[config.mk]
export PLATFORM = asap7
export DESIGN_NAME = ahb_master_arbiter
export DESIGN_NICKNAME = d
export VERILOG_FILES = /design/src/rtl/ahb_master_arbiter.sv
export SDC_FILE = /design/constraint.sdc
export NUM_CORES = 1
export LEC_CHECK = 0
export BUFFER_PORTS_ARGS = -buffer_cell BUFx2_ASAP7_75t_R
export CORE_MARGIN = 1.2
export CORE_UTILIZATION = 40
export CORNER = BC
export CTS_CLUSTER_DIAMETER = 50
export DETAILED_ROUTE_END_ITERATION = 10
export PLACE_DENSITY = 0.68
export REMOVE_ABC_BUFFERS = 1
export SYNTH_ARGS = -nofsm -noshare
export SYNTH_HDL_FRONTEND = slang
export SYNTH_SLANG_ARGS = --single-unit
[constraint.sdc]
# times in ps, capacitances in fF
create_clock -name clk -period 366 [get_ports clk]
set_input_delay 109.8 -clock clk [delete_from_list [all_inputs] [get_ports clk]]
set_output_delay 109.8 -clock clk [all_outputs]
set_load 0.5 [all_outputs]
[src/rtl/ahb_master_arbiter.sv]
// Arbitrates instruction-fetch and load/store requests onto one AHB-Lite master port, one single-beat NONSEQ transfer at a time.
// Define AHB_ARB_RR_EN for round-robin tie-breaking; otherwise data requests win every tie.
module ahb_master_arbiter #(
  parameter int unsigned ADDR_WIDTH = 32,
  parameter int unsigned DATA_WIDTH = 32
) (
  input  logic                  clk,
  input  logic                  reset,
  input  logic                  i_req,
  input  logic [ADDR_WIDTH-1:0] i_addr,
  output logic [DATA_WIDTH-1:0] i_rdata,
  output logic                  i_done,
  output logic                  i_err,
  input  logic                  d_req,
  input  logic                  d_we,
  input  logic [2:0]            d_size,
  input  logic [ADDR_WIDTH-1:0] d_addr,
  input  logic [DATA_WIDTH-1:0] d_wdata,
  output logic [DATA_WIDTH-1:0] d_rdata,
  output logic                  d_done,
  output logic                  d_err,
  output logic [ADDR_WIDTH-1:0] HADDR,
  output logic [1:0]            HTRANS,
  output logic                  HWRITE,
  output logic [2:0]            HSIZE,
  output logic [2:0]            HBURST,
  output logic [DATA_WIDTH-1:0] HWDATA,
  input  logic [DATA_WIDTH-1:0] HRDATA,
  input  logic                  HREADY,
  input  logic                  HRESP
);

  localparam logic [1:0] HTRANS_IDLE   = 2'b00;
  localparam logic [1:0] HTRANS_NONSEQ = 2'b10;
  localparam logic [2:0] HSIZE_WORD    = 3'b010;
  localparam logic [2:0] HBURST_SINGLE = 3'b000;

  typedef enum logic [1:0] {
    ST_IDLE = 2'b00,
    ST_ADDR = 2'b01,
    ST_DATA = 2'b10,
    ST_RESP = 2'b11
  } state_t;

  // Latched copy of the granted request; also drives the address-phase outputs.
  typedef struct packed {
    logic [ADDR_WIDTH-1:0] addr;
    logic                  we;
    logic [2:0]            size;
    logic [DATA_WIDTH-1:0] wdata;
  } xfer_t;

  state_t                state_q, state_d;
  xfer_t                 xfer_q, xfer_d;
  logic                  owner_q, owner_d;   // 1 = data requester owns the transfer
  logic [1:0]            htrans_q, htrans_d;
  logic [DATA_WIDTH-1:0] hwdata_q, hwdata_d;
  logic [DATA_WIDTH-1:0] i_rdata_q, i_rdata_d;
  logic [DATA_WIDTH-1:0] d_rdata_q, d_rdata_d;
  logic                  i_done_q, i_done_d;
  logic                  i_err_q, i_err_d;
  logic                  d_done_q, d_done_d;
  logic                  d_err_q, d_err_d;
  logic                  grant_data;
`ifdef AHB_ARB_RR_EN
  logic                  last_q, last_d;     // last owner served, 0 = instruction
`endif

  // Tie-break between the two requesters
  always_comb begin
`ifdef AHB_ARB_RR_EN
    grant_data = (i_req && d_req) ? ~last_q : d_req;
`else
    grant_data = d_req;
`endif
  end

  // Next-state and next-output logic
  always_comb begin
    state_d   = state_q;
    xfer_d    = xfer_q;
    owner_d   = owner_q;
    htrans_d  = htrans_q;
    hwdata_d  = hwdata_q;
    i_rdata_d = i_rdata_q;
    d_rdata_d = d_rdata_q;
    i_done_d  = 1'b0;
    i_err_d   = 1'b0;
    d_done_d  = 1'b0;
    d_err_d   = 1'b0;
`ifdef AHB_ARB_RR_EN
    last_d    = last_q;
`endif

    case (state_q)
      ST_IDLE: begin
        htrans_d = HTRANS_IDLE;
        if (i_req || d_req) begin
          state_d  = ST_ADDR;
          htrans_d = HTRANS_NONSEQ;
          owner_d  = grant_data;
`ifdef AHB_ARB_RR_EN
          last_d   = grant_data;
`endif
          if (grant_data) begin
            xfer_d.addr  = d_addr;
            xfer_d.we    = d_we;
            xfer_d.size  = d_size;
            xfer_d.wdata = d_wdata;
          end else begin
            xfer_d.addr  = i_addr;
            xfer_d.we    = 1'b0;
            xfer_d.size  = HSIZE_WORD;
            xfer_d.wdata = '0;
          end
        end
      end

      ST_ADDR: begin
        if (HREADY) begin
          state_d  = ST_DATA;
          htrans_d = HTRANS_IDLE;
          hwdata_d = xfer_q.we ? xfer_q.wdata : '0;
        end
      end

      // Wait states hold here whatever HRESP says; the error's second cycle carries HREADY=1.
      ST_DATA: begin
        if (HREADY) begin
          state_d  = ST_RESP;
          hwdata_d = '0;
          if (!xfer_q.we) begin
            if (owner_q) d_rdata_d = HRDATA;
            else         i_rdata_d = HRDATA;
          end
          i_done_d = !owner_q && !HRESP;
          i_err_d  = !owner_q &&  HRESP;
          d_done_d =  owner_q && !HRESP;
          d_err_d  =  owner_q &&  HRESP;
        end
      end

      ST_RESP: begin
        state_d = ST_IDLE;
      end

      default: begin
        state_d  = ST_IDLE;
        htrans_d = HTRANS_IDLE;
      end
    endcase
  end

  // State and output registers
  always_ff @(posedge clk or negedge reset) begin
    if (!reset) begin
      state_q   <= ST_IDLE;
      xfer_q    <= '0;
      owner_q   <= 1'b0;
      htrans_q  <= HTRANS_IDLE;
      hwdata_q  <= '0;
      i_rdata_q <= '0;
      d_rdata_q <= '0;
      i_done_q  <= 1'b0;
      i_err_q   <= 1'b0;
      d_done_q  <= 1'b0;
      d_err_q   <= 1'b0;
`ifdef AHB_ARB_RR_EN
      last_q    <= 1'b0;
`endif
    end else begin
      state_q   <= state_d;
      xfer_q    <= xfer_d;
      owner_q   <= owner_d;
      htrans_q  <= htrans_d;
      hwdata_q  <= hwdata_d;
      i_rdata_q <= i_rdata_d;
      d_rdata_q <= d_rdata_d;
      i_done_q  <= i_done_d;
      i_err_q   <= i_err_d;
      d_done_q  <= d_done_d;
      d_err_q   <= d_err_d;
`ifdef AHB_ARB_RR_EN
      last_q    <= last_d;
`endif
    end
  end

  assign HADDR   = xfer_q.addr;
  assign HWRITE  = xfer_q.we;
  assign HSIZE   = xfer_q.size;
  assign HTRANS  = htrans_q;
  assign HWDATA  = hwdata_q;
  assign HBURST  = HBURST_SINGLE;
  assign i_rdata = i_rdata_q;
  assign d_rdata = d_rdata_q;
  assign i_done  = i_done_q;
  assign i_err   = i_err_q;
  assign d_done  = d_done_q;
  assign d_err   = d_err_q;

endmodule

[asap7_excerpts/config.mk]
# Excerpt of asap7/config.mk
# The design's config.mk overrides what is set with ?=.
export DONT_USE_CELLS          = *x1p*_ASAP7* *xp*_ASAP7*
export DONT_USE_CELLS          += SDF* ICG*
export IO_PLACER_H             ?= M4
export IO_PLACER_V             ?= M5
export PLACE_DENSITY ?= 0.60
export MIN_ROUTING_LAYER       ?= M2
export MIN_CLK_ROUTING_LAYER   ?= M4
export MAX_ROUTING_LAYER       ?= M7
[asap7_excerpts/tech.lef]
# Excerpt of asap7/lef/asap7_tech_1x_201209.lef
LAYER M1
  TYPE ROUTING ;
  DIRECTION VERTICAL ;
  PITCH 0.036 ;
  WIDTH 0.018 ;
END M1
LAYER M2
  TYPE ROUTING ;
  DIRECTION HORIZONTAL ;
  WIDTH 0.018 ;
  PITCH 0.045 0.036 ;
END M2
LAYER M3
  TYPE ROUTING ;
  DIRECTION VERTICAL ;
  PITCH 0.036 ;
  WIDTH 0.018 ;
END M3
LAYER M4
  TYPE ROUTING ;
  DIRECTION HORIZONTAL ;
  PITCH 0.048 ;
  WIDTH 0.024 ;
END M4
LAYER M5
  TYPE ROUTING ;
  DIRECTION VERTICAL ;
  PITCH 0.048 ;
  WIDTH 0.024 ;
END M5
LAYER M6
  TYPE ROUTING ;
  DIRECTION HORIZONTAL ;
  PITCH 0.064 ;
  WIDTH 0.032 ;
END M6
LAYER M7
  TYPE ROUTING ;
  DIRECTION VERTICAL ;
  PITCH 0.064 ;
  WIDTH 0.032 ;
  TYPE ROUTING ;
  DIRECTION VERTICAL ;
END M7
# Excerpt of asap7/lef/asap7sc7p5t_28_R_1x_220121a.lef
SITE asap7sc7p5t
  CLASS CORE ;
  SIZE 0.054 BY 0.270 ;
END asap7sc7p5t
[asap7_excerpts/setRC.tcl]
# Excerpt of asap7/setRC.tcl
# Resistance in kohm and capacitance in fF, per um of wire. Final timing uses extracted values instead.
set_layer_rc -layer M2 -resistance 4.62311E-02 -capacitance 1.84542E-01
set_layer_rc -layer M3 -resistance 3.63251E-02 -capacitance 1.53955E-01
set_layer_rc -layer M4 -resistance 2.03083E-02 -capacitance 1.89434E-01
set_layer_rc -layer M5 -resistance 1.93005E-02 -capacitance 1.71593E-01
set_layer_rc -layer M6 -resistance 1.18619E-02 -capacitance 1.76146E-01
set_layer_rc -layer M7 -resistance 1.25311E-02 -capacitance 1.47030E-01
set_wire_rc -signal -resistance 3.23151E-02 -capacitance 1.73323E-01
set_wire_rc -clock -resistance 5.13971E-02 -capacitance 1.44549E-01
[asap7_excerpts/cells.lib]
/* Excerpt of the cell library that the flow read, with its values unchanged. Cells: for some kinds
   of gate, the type with the most total area after synthesis of the first run. It also covers part
   of the worst setup path after synthesis of the first run. Some of that path's arcs have their
   delay table, with only the index points near the path's slews and loads. Of an arc's conditions,
   only those that set its delay on the path are kept. All files have the units and conditions of
   the first. Other cells, attributes and tables are omitted. */
/* asap7/lib/NLDM/asap7sc7p5t_INVBUF_RVT_FF_nldm_220122.lib.gz */
library (asap7sc7p5t_INVBUF_RVT_FF_nldm_211120) {
  delay_model : table_lookup;
  capacitive_load_unit (1,ff);
  leakage_power_unit : "1pW";
  time_unit : "1ps";
  voltage_unit : "1V";
  nom_temperature : 0;
  nom_voltage : 0.77;
  operating_conditions (PVT_0P77V_0C) {
    process : 1;
    temperature : 0;
    voltage : 0.77;
  }
  lu_table_template (delay_template_7x7_x1) {
    variable_1 : input_net_transition;
    variable_2 : total_output_net_capacitance;
  }
  cell (BUFx2_ASAP7_75t_R) {
    area : 0.0729;
    leakage_power () {
      value : 86.9786;
    }
    pin (Y) {
      direction : output;
      function : "A";
      timing () {
        related_pin : "A";
        timing_sense : positive_unate;
        timing_type : combinational;
        cell_rise (delay_template_7x7_x1) {
          index_1 ("5, 10, 20");
          index_2 ("2.88, 5.76, 11.52");
          values ( \
            "15.1458, 19.2469, 27.0069", \
            "16.6819, 20.7855, 28.5441", \
            "19.4002, 23.4934, 31.2509" \
          );
        }
      }
    }
    pin (A) {
      direction : input;
      capacitance : 0.577042;
    }
  }
  cell (INVx1_ASAP7_75t_R) {
    area : 0.04374;
    leakage_power () {
      value : 32.6162;
    }
    pin (Y) {
      direction : output;
      function : "!A";
    }
    pin (A) {
      direction : input;
      capacitance : 0.683716;
    }
  }
  cell (INVx2_ASAP7_75t_R) {
    area : 0.05832;
    pin (Y) {
      direction : output;
      function : "!A";
      timing () {
        related_pin : "A";
        timing_sense : negative_unate;
        timing_type : combinational;
        cell_fall (delay_template_7x7_x1) {
          index_1 ("20, 40, 80");
          index_2 ("1.44, 2.88, 5.76, 11.52");
          values ( \
            "7.02784, 9.84565, 14.151, 21.0103", \
            "8.81972, 12.6278, 18.3764, 26.9845", \
            "10.8972, 15.9492, 23.5895, 35.3561" \
          );
        }
      }
    }
    pin (A) {
      direction : input;
      capacitance : 1.32045;
    }
  }
}
/* asap7/lib/NLDM/asap7sc7p5t_OA_RVT_FF_nldm_211120.lib.gz */
library (asap7sc7p5t_OA_RVT_FF_nldm_211120) {
  lu_table_template (delay_template_7x7_x1) {
    variable_1 : input_net_transition;
    variable_2 : total_output_net_capacitance;
  }
  cell (OA21x2_ASAP7_75t_R) {
    area : 0.10206;
    leakage_power () {
      value : 118.393;
    }
    pin (Y) {
      direction : output;
      function : "(A1 * B) + (A2 * B)";
    }
    pin (A1) {
      direction : input;
      capacitance : 0.618357;
    }
    pin (A2) {
      direction : input;
      capacitance : 0.64849;
    }
    pin (B) {
      direction : input;
      capacitance : 0.636321;
    }
  }
  cell (OAI21x1_ASAP7_75t_R) {
    area : 0.11664;
    pin (Y) {
      direction : output;
      function : "(!A1 * !A2) + (!B)";
      timing () {
        related_pin : "B";
        timing_sense : negative_unate;
        timing_type : combinational;
        when : "(!A1 * A2)";
        cell_rise (delay_template_7x7_x1) {
          index_1 ("10, 20");
          index_2 ("0.72, 1.44, 2.88");
          values ( \
            "5.77036, 7.0775, 9.24196", \
            "7.50921, 9.28714, 12.1151" \
          );
        }
      }
    }
    pin (A1) {
      direction : input;
      capacitance : 1.23921;
    }
    pin (A2) {
      direction : input;
      capacitance : 1.07892;
    }
    pin (B) {
      direction : input;
      capacitance : 1.37889;
    }
  }
}
/* asap7/lib/NLDM/asap7sc7p5t_SIMPLE_RVT_FF_nldm_211120.lib.gz */
library (asap7sc7p5t_SIMPLE_RVT_FF_nldm_250407) {
  lu_table_template (delay_template_7x7) {
    variable_1 : input_net_transition;
    variable_2 : total_output_net_capacitance;
  }
  cell (OR5x1_ASAP7_75t_R) {
    area : 0.11664;
    cell_leakage_power : 60.5018;
    leakage_power () {
      value : 60.5018;
    }
    pin (Y) {
      direction : output;
      function : "(A) + (B) + (C) + (D) + (E)";
      timing () {
        related_pin : "E";
        timing_sense : positive_unate;
        timing_type : combinational;
        cell_fall (delay_template_7x7) {
          index_1 ("10, 20");
          index_2 ("0.72, 1.44");
          values ( \
            "32.3439, 35.5111", \
            "33.7983, 36.968" \
          );
        }
      }
    }
    pin (A) {
      direction : input;
      capacitance : 0.56734;
    }
    pin (B) {
      direction : input;
      capacitance : 0.522478;
    }
    pin (C) {
      direction : input;
      capacitance : 0.520474;
    }
    pin (D) {
      direction : input;
      capacitance : 0.52088;
    }
    pin (E) {
      direction : input;
      capacitance : 0.561649;
    }
  }
}
/* asap7/lib/NLDM/asap7sc7p5t_SEQ_RVT_FF_nldm_220123.lib */
library (asap7sc7p5t_SEQ_RVT_FF_nldm_220123) {
  cell (DFFASRHQNx1_ASAP7_75t_R) {
    area : 0.37908;
    leakage_power () {
      value : 190.671;
    }
    pin (QN) {
      direction : output;
      function : "IQN";
    }
    pin (CLK) {
      direction : input;
      capacitance : 0.503152;
    }
    pin (D) {
      direction : input;
      capacitance : 0.623429;
    }
    pin (RESETN) {
      direction : input;
      capacitance : 0.802909;
    }
    pin (SETN) {
      direction : input;
      capacitance : 1.16446;
    }
    ff (IQN,IQNN) {
      clear : "!SETN";
      clocked_on : "CLK";
      next_state : "!D";
      preset : "!RESETN";
    }
  }
}
Word level (Yosys, flattened, before mapping)

Cells that the tools add are included.

Equality and inequality tests: 6
Muxes and demuxes: 20
Bitwise gates (word level): 2
Reductions and logical operators: 16

Operators by type and width:

| kind                                                                  | count |
|---|---|
| 32-bit 2-to-1 mux                                                     | 3 |
| 68-bit 2-to-1 mux                                                     | 1 |
| 32-bit case mux with 2 select lines                                   | 1 |
| 2-bit 2-to-1 mux                                                      | 5 |
| 1-bit 2-to-1 mux                                                      | 8 |
| 2-bit case mux with 4 select lines                                    | 1 |
| 4-bit AND reduction                                                   | 2 |
| 2-bit inequality test, second input constant                          | 3 |
| 3-bit AND reduction                                                   | 2 |
| 2-bit equality test, second input constant                            | 2 |
| 1-bit logical AND                                                     | 4 |
| 2-bit case mux with 2 select lines                                    | 1 |
| 2-bit AND reduction                                                   | 2 |
| 2-bit nonzero test                                                    | 2 |
| 2-bit by 1-bit equality test with 1-bit output, second input constant | 1 |
| 1-bit zero test                                                       | 2 |
| 2-bit zero test                                                       | 1 |
| 1-bit inverter                                                        | 2 |
| 1-bit logical OR                                                      | 1 |

Register bits: 173
Input port bits: 138
Output and inout bits: 141
Logic and storage cells: 58

Depth between registers and ports, before layout

Gate-level depths: netlist of the first run.

Depth after elaboration: 4
Depth in mapped cells: 6
Gate-level depth less buffers: 3

Worst setup path before layout of the first run

Ideal clock, no wire load.

Kind: input-to-reg
From: input HREADY
To: register hwdata_q[23], in the netlist HWDATA[23]
Arrival time: 207.5 ps
Path slack: 143.3 ps
Stages on the path: 5
Cell sequence: BUFx2 > INVx2 > BUFx2 > OR5x1 > OAI21x1

Longest elaborated chain between the ends: 2

RTL lines:

| element                                | RTL line | text |
|---|---|---|
| start: declaration                     | 29       | `input logic HREADY,` |
| 2-bit inequality test (no source line) | --       |  |
| 3-bit AND reduction (no source line) * | --       |  |
| end signal: assignment                 | 176      | `hwdata_q <= hwdata_d;` |
| end: declaration                       | 57       | `logic [DATA_WIDTH-1:0] hwdata_q, hwdata_d;` |

Mark *: on every way between the ends. The rest lies on a longest branch, timed or not.
A chain may end at the register's enable or synchronous reset.

Worst setup path in the final report of the first run

From: register state_q[0]
To: register d_rdata_q[29], in the netlist d_rdata[29]

Longest elaborated chain between the ends: 2

RTL lines:

| element                              | RTL line | text |
|---|---|---|
| start: declaration                   | 53       | `state_t state_q, state_d;` |
| start signal: assignment             | 172      | `state_q <= state_d;` |
| 2-bit equality test                  | 95       | `case (state_q)` |
| 4-bit AND reduction (no source line) | --       |  |
| end signal: assignment               | 178      | `d_rdata_q <= d_rdata_d;` |
| end: declaration                     | 59       | `logic [DATA_WIDTH-1:0] d_rdata_q, d_rdata_d;` |

No other way between the ends.

The excerpt's cells in the synthesized netlist of the first run

Instances and area:

| cell             | count | area of all instances (um^2) |
|---|---|---|
| DFFASRHQNx1      | 172   | 65.202 |
| OR5x1            | 96    | 11.197 |
| INVx1            | 203   | 8.879 |
| BUFx2            | 94    | 6.853 |
| OA21x2           | 64    | 6.532 |
| OAI21x1          | 33    | 3.849 |
| INVx2            | 4     | 0.233 |
| other types (17) | 176   | 19.114 |
| all cells        | 842   | 121.860 |

Worst setup path after synthesis of the first run, arc by arc

Ideal clock, no wire load.

Kind: input-to-reg
Arrival at the input port: 109.8 ps

Arc by arc:

| cell    | arc  | edge in and out | input slew (ps) | output load (fF) | arc delay (ps) |
|---|---|---|---|---|---|
| BUFx2   | A->Y | rise->rise      | 0.0             | 7.44             | 20.0 |
| INVx2   | A->Y | rise->fall      | 24.9            | 4.05             | 12.4 |
| BUFx2   | A->Y | fall->fall      | 15.4            | 5.65             | 22.6 |
| OR5x1   | E->Y | fall->fall      | 17.1            | 1.38             | 36.3 |
| OAI21x1 | B->Y | fall->rise      | 15.0            | 0.62             | 6.4 |

Arrival time: 207.5 ps
Required time: 350.7 ps
Path slack: 143.3 ps

==> flow_metrics.tcl, run 1 <==
set metrics [dict create \
    outcome "finished, final reports clean" \
    finalPower_mw 3.30 \
    min_period_ps 261 \
    period_share_pct 71.3 \
    ys_types 24 \
    worstHoldPathType "flop to flop" \
    root_buffer "BUFx4" \
    drc 0 \
    holdWs_ps 38.0 \
    crit_type "flop to flop" \
    drtAntennaViolNets 0 \
    portBuffers 274 \
    grt_max_degree 70 \
    first_pass_iters 4 \
    required_ps 413 \
    syn_area_sq_um 122 \
    nets 1346 \
    vias 9287 \
    ys_seq_elements 172 \
    critPathMaxFanout 67 \
    slew_headroom_pct 38.5 \
    hold_viol 0 \
    fp.dieW_microns 19.9 \
    post-cts-setup-buffers 0 \
    multi_input_area_sq_um 38.5 \
    drive_gt1_share_pct 34.9 \
    fillers 1600 \
    die_h_microns 19.9 \
    drt-total-wl_microns 3010 \
    regArea_sq_um 65.2 \
    cts_max_level 4 \
    die-area_sq_um 394 \
    cts_hold_buf 0 \
    syn_inst 842 \
    cts.sinks 172 \
    max_freq_ghz 3.83 \
    grt_pass1_wl_microns 4570 \
    grt.overflow.total 0 \
    cp.arrival_ps 308 \
    grt_pass1_vias 8530 \
    maxCapViolCount 0 \
    finalClockSkew_ps 4.78 \
    setup_violations 0 \
    grt_use_total_pct 9.16 \
    ys_seq_area_share_pct 53.5 \
    slew_violations 0 \
    ir_drop_mv 6.52 \
    cts_resized 0 \
    p_per_area_nw_per_um2 21800 \
    ys_warn_count 1 \
    syn_to_final_growth_pct 23.9 \
    worst_pin_slew_ps 197 \
    wl_per_cell_microns 2.23 \
    clk_path_buf_depth 2 \
    clkTransAtPathRegs_ps 13 \
    drt_iter0_drc 224 \
    setup_tns_ps 0 \
    gr-usage-m4_pct 5.28 \
    rsz0062_at_grt "false" \
    diodes 0 \
    top_usage_layer "M2" \
    cts_inserted_buffers 17 \
    core_area_sq_um 300 \
    cellLeakagePower_nw 64.8 \
    avgSynthCellArea_sq_um 0.145 \
    cts_tree "built" \
    gr-usage-m3_pct 16.1 \
    m2_usage_pct 21.6 \
    gp_congestion 0.544 \
    pin_count 279 \
    start_kind "flop" \
    viasPerCell 6.89 \
    start_util_pct 40.6 \
    post-dp-hpwl_microns 2090 \
    clk_latency_ps 63 \
    end_kind "flop" \
    rows 64 \
]
-- routing by layer --
layer  vias up  wire (microns)  share of wire, %
M6           0               0                 0
M7           -               0                 0
M2        5018            1080                36
M4         136             511                17
M3         757            1300                43
M5           0             119               4.0
M1        3376               -                 -
-- synth_stat cells --
library cell  instances  area share, %
OA211x2              33            3.2
XOR2x2                1           0.13
AND5x2                2           0.48
AND2x2                1          0.072
AND3x1                8           0.57
OA22x2                1           0.12
NAND2x1              33            2.4
TIELOx1               1          0.036
NAND2x2               1           0.12
BUFx2                94            5.6
AND2x4                1           0.12
AOI21x1              32            3.1
AO32x1               35            3.4
TIEHIx1               1          0.036
OA21x2               64            5.4
BUFx6f                4           0.48
AO21x1                4           0.29
INVx2                 4           0.19
DFFASRHQNx1         172             54
OAI21x1              33            3.2
OR5x1                96            9.2
OR3x1                 1          0.072
INVx1               203            7.3
BUFx3                17            1.2
-- logic make-up after synthesis --
group / share of synthesized area (%)
AND/OR/NAND/NOR: 13.0
XOR/XNOR: 0.132
other: 0.0718
AO/OA/AOI/OAI: 18.5
flip-flops: 53.5
buffers and inverters: 14.8
-- state kept, by name, summed over array words and instances (netlist names) --
name	flops
HWDATA	32
HWRITE	1
HSIZE	3
i_err	1
HTRANS	1
owner_q	1
xfer_q	32
state_q	2
i_done	1
d_rdata	32
i_rdata	32
HADDR	32
d_err	1
d_done	1
-- critical path, stage by stage (launching register included) --
cell	delay [ps]
DFFASRHQNx1	81
INVx2	76
OR5x1	35
OA21x2	16
-- stage by stage --
| step | setup WS [ps] | utilization [%] | instances | instance area (sq um) |
|---|---|---|---|---|
| 2_1_floorplan | 2.12 | - | 901 | 121 |
| 3_3_place_gp | 85.8 | 48.6 | 1317 | 146 |
| 3_5_place_dp | 82.8 | 48.6 | 1317 | 146 |
| 4_1_cts | 107 | 50.3 | 1347 | 151 |
| 5_1_grt | 103 | 50.3 | 1347 | 151 |
| 6_report | 105 | 50.3 | 1347 | 151 |
-- power by group --
group          switching, mW  internal, mW  total [mW]
Clock                  0.274         0.313       0.587
Sequential             0.189          1.15        1.34
Combinational          0.720         0.647        1.37
-- layout by cell type (no fill, tap or decap), drive strengths merged, types with 8 or more instances in the layout --
cell	count
AOI21	32
OAI21	33
OA211	33
INV	214
NAND2	34
AND3	8
AO32	35
DFFASRHQN	172
BUF	310
OR5	96
OA21	64
TIEHI	172
-- path summary, 6_finish.rpt --
check | startpoint | slack, ps | to | depth (start not counted)
setup / recovery | state_q[0]$_DFFE_PN0P_ | 105 | d_rdata[29]$_DFFE_PN0P_ | 3
hold / removal | HWDATA[20]$_DFFE_PN0P_ | 38 | HWDATA[20]$_DFFE_PN0P_ | 1
setup reg to reg | state_q[0]$_DFFE_PN0P_ | 105 | d_rdata[29]$_DFFE_PN0P_ | 3
hold reg to reg | HWDATA[20]$_DFFE_PN0P_ | 38 | HWDATA[20]$_DFFE_PN0P_ | 1
max in group asynchronous | reset | 213 | xfer_q[9]$_DFFE_PN0P_ | 2
min in group asynchronous | reset | 53 | d_rdata[31]$_DFFE_PN0P_ | 1
-- layout make-up --
| cell class | instances | share of cell area [%] |
|---|---|---|
| Clock inverter | 8 | 0.618 |
| Multi-Input combinational cell | 346 | 25.5 |
| Tie cell | 176 | 5.10 |
| Clock buffer | 22 | 2.65 |
| Inverter | 207 | 6.03 |
| Sequential cell | 172 | 43.2 |
| Tap cell | 128 | 2.47 |
| Timing Repair Buffer | 288 | 14.4 |
Power figures use the tool's default switching activity.
==> inputs of run 2 (changes only) <==
PLACE_DENSITY = 0.71   (was 0.68)
clock period = 230 ps   (was 366 ps; I/O delays follow)
==> run 2 against run 1 <==
  * Via count is 2.0% higher
  * Utilization rose by 1.0 points
  * Global-route usage fell by 0.055 points
  * Count of clock-buffer cells in the layout up 1
  * Die area unchanged
  * Combinational power grew 67%
  * Non-clock buffer count increased by 24
  * Largest power group unchanged
  * Highest routed layer unchanged
==> flow_metrics.tcl, run 2 (synthesized netlist as in run 1, its figures left out) <==
set metrics [dict create \
    outcome "finished, final reports clean" \
    path_cells "BUFx3 > OR5x1 > OA21x2" \
    slew_violations 0 \
    layout_common_cells "275 x BUFx2, 203 x INVx1, 172 x DFFASRHQNx1, 172 x TIEHIx1, 96 x OR5x1" \
    cp.arrival_ps 268 \
    drt_iter0_drc 183 \
    cts_resized 0 \
    cts_inserted_buffers 17 \
    critPathMaxFanout 64 \
    syn_to_final_growth_pct 26.4 \
    cp_slowest_cell "DFFASRHQNx1" \
    period_share_pct 91.9 \
    start_kind "flop" \
    start_util_pct 40.6 \
    finalPower_mw 5.42 \
    grt_pass1_wl_microns 4570 \
    drt-total-wl_microns 2990 \
    viasPerCell 6.90 \
    fp.dieW_microns 19.9 \
    grt_max_degree 65 \
    portBuffers 274 \
    min_period_ps 211 \
    wl_per_cell_microns 2.18 \
    drive_gt1_share_pct 36.3 \
    r2r-start "state_q[1]$_DFFE_PN0P_" \
    setup_violations 0 \
    cp-startpoint "state_q[1]$_DFFE_PN0P_" \
    diodes 0 \
    m3WireLength_microns 1300 \
    rows 64 \
    wl_m4_microns 491 \
    postPlaceCellArea_sq_um 148 \
    gp_congestion 0.548 \
    ir_drop_mv 10.9 \
    drtAntennaViolNets 0 \
    pin_count 279 \
    core_area_sq_um 300 \
    rsz0062_at_grt "false" \
    p_per_area_nw_per_um2 35200 \
    cellLeakagePower_nw 67.8 \
    maxCapViolCount 0 \
    cts.sinks 172 \
    worst_pin_slew_ps 144 \
    vias 9476 \
    cts_max_level 4 \
    final_area_sq_um 154 \
    required_ps 286 \
    final_core_util_pct 51.3 \
    hold_viol 0 \
    end_kind "flop" \
    slowest_delay_ps 63 \
    root_buffer "BUFx4" \
    final_common_cell "BUFx2" \
    post-cts-setup-buffers 1 \
    setup_tns_ps 0 \
    die_h_microns 19.9 \
    first_pass_iters 4 \
    drc 0 \
    finalClockSkew_ps 6.30 \
    clkTransAtPathRegs_ps 13 \
    clk_latency_ps 65 \
    max_freq_ghz 4.73 \
    cts_hold_buf 0 \
    grt_use_total_pct 9.11 \
    grt.overflow.total 0 \
    worstHoldPathType "input port to asynchronous set/reset pin" \
    cts_tree "built" \
    crit_type "flop to flop" \
    grt_pass1_vias 8618 \
    post-dp-hpwl_microns 2190 \
    clk_path_buf_depth 2 \
    slew_headroom_pct 55.1 \
    nets 1370 \
    die-area_sq_um 394 \
    m2_length_microns 1060 \
]
## run 2: changes by cell type in the layout (fill, tap and decap cells not counted)
cell          change
INVx4             +1
BUFx12            +2
BUFx2             -1
BUFx3            +17
CKINVDCx5p33      -1
CKINVDCx6p67      +1
INVx3             -1
BUFx6f            +7
INVx5             +1
## run 2: path summary, 6_finish.rpt
| check | to | slack [ps] | depth (start not counted) |
|---|---|---|---|
| max in group asynchronous | xfer_q[28]$_DFFE_PN0P_ | 144 | 2 |
| hold / removal | i_rdata[0]$_DFFE_PN0P_ | 10 | 1 |
| hold reg to reg | HWDATA[29]$_DFFE_PN0P_ | 38 | 1 |
| min in group clk | xfer_q[7]$_DFFE_PN0P_ | 16 | 2 |
| setup / recovery | d_rdata[23]$_DFFE_PN0P_ | 19 | 3 |
| setup reg to reg | d_rdata[23]$_DFFE_PN0P_ | 19 | 3 |
## run 2: where the power goes
group,internal (mW),switching [mW]
combinational,1.11,1.18
sequential,1.83,0.285
clock,0.556,0.454
total,3.50,1.92
## run 2: critical path: cells and delay by family (launching register included)
kind                   cells  cell delay [ps]
flip-flops                 1               63
AO/OA/AOI/OAI              1               14
AND/OR/NAND/NOR            1               49
buffers and inverters      1               40
## run 2: metal layers
layer	up-vias	GRT usage, %	share of wire [%]
M2	5113	21.0	35
M3	804	16.5	44
M6	0	0	0
M5	0	2.86	4.6
M4	133	4.77	16
M1	3426	-	-
M7	-	0	0
## run 2: area by class of cell
class	count	area [sq um]
Clock inverter	9	1.08
Timing Repair Buffer	312	24.3
Tie cell	176	7.70
Inverter	207	9.11
Fill cell	1544	146
Multi-Input combinational cell	346	38.5
Sequential cell	172	65.2
Clock buffer	23	4.39
Tap cell	128	3.73
## run 2: metrics by stage
stage / hold slack (ps) / setup slack, ps / instances
after floorplan: 36.9 / -134 / 901
after global placement: 38.1 / 26.5 / 1340
after detailed placement: 38.1 / 24.9 / 1340
after CTS: 12.1 / 21.3 / 1373
after global routing: 8.34 / 14.8 / 1373
final: 10.2 / 18.7 / 1373
==> inputs of run 3 (changes only) <==
ABC_AREA = 1   (was default)
PLACE_DENSITY = 0.7   (was 0.71)
==> run 3 against run 2 <==
  * Critical path depth up 2
  * Sequential share of layout area down 4.3 points
  * Non-clock buffer count unchanged
  * Utilization down 0.79 points
  * Count of clock-buffer cells in the layout down 4
  * Worst hold slack worse by 1.8 ps
  * Sequential power down 2%
  * Worst setup slack worse by 4.8 ps
  * Cell count up 11%
  * Clock skew down 0.95 ps
  * Combinational power up 31%
  * Critical path type unchanged
==> flow_metrics.tcl, run 3 <==
set metrics [dict create \
    ys_async_sr_fraction_pct 100 \
    diodes 0 \
    drtAntennaViolNets 0 \
    portBuffers 274 \
    viasPerCell 6.19 \
    maxCapViolCount 0 \
    ys_seq_elements 172 \
    drive_gt1_share_pct 28.3 \
    slew_violations 0 \
    post-dp-hpwl_microns 2360 \
    synthFlopType "DFFASRHQNx1" \
    gp_congestion 0.557 \
    cellLeakagePower_nw 73.9 \
    wl_per_cell_microns 2.03 \
    p_per_area_nw_per_um2 35200 \
    outcome "finished, final reports clean" \
    postPlaceCellArea_sq_um 166 \
    pre_cts_ws_ps 15.9 \
    root_buffer "BUFx4" \
    ys_types 24 \
    worstHoldPathType "input port to asynchronous set/reset pin" \
    fillers 1823 \
    first_pass_iters 4 \
    crit_type "flop to flop" \
    cts_inserted_buffers 17 \
    clk_latency_ps 66 \
    vias 9400 \
    start_kind "flop" \
    r2r-start "state_q[0]$_DFFE_PN0P_" \
    min_period_ps 216 \
    cts_resized 0 \
    cp-startpoint "state_q[0]$_DFFE_PN0P_" \
    synth_top_cells_by_count "206 x INVx1, 172 x DFFASRHQNx1, 128 x AOI21x1, 103 x NOR2x1, 66 x OAI21x1" \
    start_util_pct 40.5 \
    cp.arrival_ps 275 \
    die_h_microns 21.0 \
    dpl.cell_count 1486 \
    final_cells 1519 \
    avgSynthCellArea_sq_um 0.143 \
    final_common_cell "BUFx2" \
    slew_headroom_pct 68.9 \
    rows 68 \
    post-cts-setup-buffers 1 \
    cts_hold_buf 0 \
    final_area_sq_um 172 \
    max_freq_ghz 4.63 \
    syn_area_sq_um 138 \
    grt_use_total_pct 8.62 \
    nets 1508 \
    ys_warn_count 1 \
    syn_to_final_growth_pct 24.5 \
    cts_max_level 4 \
    die-area_sq_um 440 \
    layout_common_cells "274 x BUFx2, 206 x INVx1, 172 x DFFASRHQNx1, 172 x TIEHIx1, 128 x AOI21x1" \
    clkTransAtPathRegs_ps 15 \
    critPathMaxFanout 10 \
    grt_pass1_wl_microns 4770 \
    clk_path_buf_depth 2 \
    final_core_util_pct 50.5 \
    rsz0062_at_grt "false" \
    finalClockSkew_ps 5.35 \
    ys_seq_area_share_pct 47.3 \
    setup_violations 0 \
    fin_ws_ps 14.0 \
    synth.largest_area_cell "DFFASRHQNx1" \
    cts_tree "built" \
    hold_viol 0 \
    fp.dieW_microns 21.0 \
    drt_iter0_drc 118 \
    syn_inst 965 \
    grt.overflow.total 0 \
    end_kind "flop" \
    grt_max_degree 35 \
    pin_count 279 \
    ir_drop_mv 9.31 \
    grt_pass1_vias 8971 \
    period_share_pct 93.9 \
    synth_top_area_share_pct 47.3 \
    core_area_sq_um 340 \
    synthTopCellsByArea "DFFASRHQNx1 47%, AOI21x1 11%, NOR3x1 7.4%" \
    cts.sinks 172 \
    required_ps 289 \
    drc 0 \
    drt-total-wl_microns 3080 \
    synth.most_common_cell "INVx1" \
    worst_pin_slew_ps 99.5 \
]
run 3: routing by layer:
| metal | up-vias | share of wire, % | wire (microns) | global-route usage (%) |
|---|---|---|---|---|
| M7 | - | 0 | 0 | 0 |
| M6 | 0 | 0 | 0 | 0 |
| M5 | 0 | 5.7 | 176 | 3.20 |
| M4 | 203 | 9.5 | 293 | 3.54 |
| M3 | 575 | 49 | 1500 | 17.1 |
| M2 | 5060 | 36 | 1110 | 18.5 |
| M1 | 3562 | - | - | - |
run 3: final timing paths:
check                                               to  slack (ps)  depth (start not counted)
worst max-delay path            xfer_q[18]$_DFFE_PN0P_          14                          5
worst min-delay path             HWDATA[0]$_DFFE_PN0P_           8                          1
worst max register to register  xfer_q[18]$_DFFE_PN0P_          14                          5
worst min register to register   xfer_q[0]$_DFFE_PN0P_          39                          1
max in group asynchronous         HADDR[1]$_DFFE_PN0P_         150                          2
min in group clk                xfer_q[14]$_DFFE_PN0P_          12                          3
run 3: worst max-delay path, stage by stage, from the launching register on:
cell         delay (ps)
DFFASRHQNx1          69
NAND2x1              34
NOR2x1               24
INVx2                28
BUFx3                31
OAI22x1              14
run 3: stage by stage:
step,hold WS (ps),setup TNS [ps],total power [mW]
2_1_floorplan,37.3,-21407,4.23
3_3_place_gp,38.7,0,5.11
3_5_place_dp,38.8,0,5.13
4_1_cts,9.65,0,6.10
5_1_grt,6.96,0,6.29
6_report,8.40,0,6.04
run 3: cell type report:
cell class	count	area (sq um)	share of cell area, %
multi-input cells	477	54.7	31.9
flip-flops and latches	172	65.2	38.0
repair buffers	312	24.8	14.4
well taps	136	3.97	2.31
inverters	214	9.55	5.56
tie cells	176	7.70	4.48
clock inverters	13	2.14	1.25
clock buffers	19	3.62	2.11
run 3: cell families after synthesis:
kind of cell,count (synthesis),share of synthesized area [%]
buffers and inverters,314,13.0
AND/OR/NAND/NOR,243,19.1
AO/OA/AOI/OAI,233,20.5
flip-flops,172,47.3
other,2,0.0634
XOR/XNOR,1,0.116
run 3: report_power, final:
group          total, mW  leakage [nW]  switching (mW)  internal, mW
Combinational       3.00          49.7            1.85          1.15
Clock              0.962          4.43           0.483         0.479
Sequential          2.08          19.8           0.220          1.86
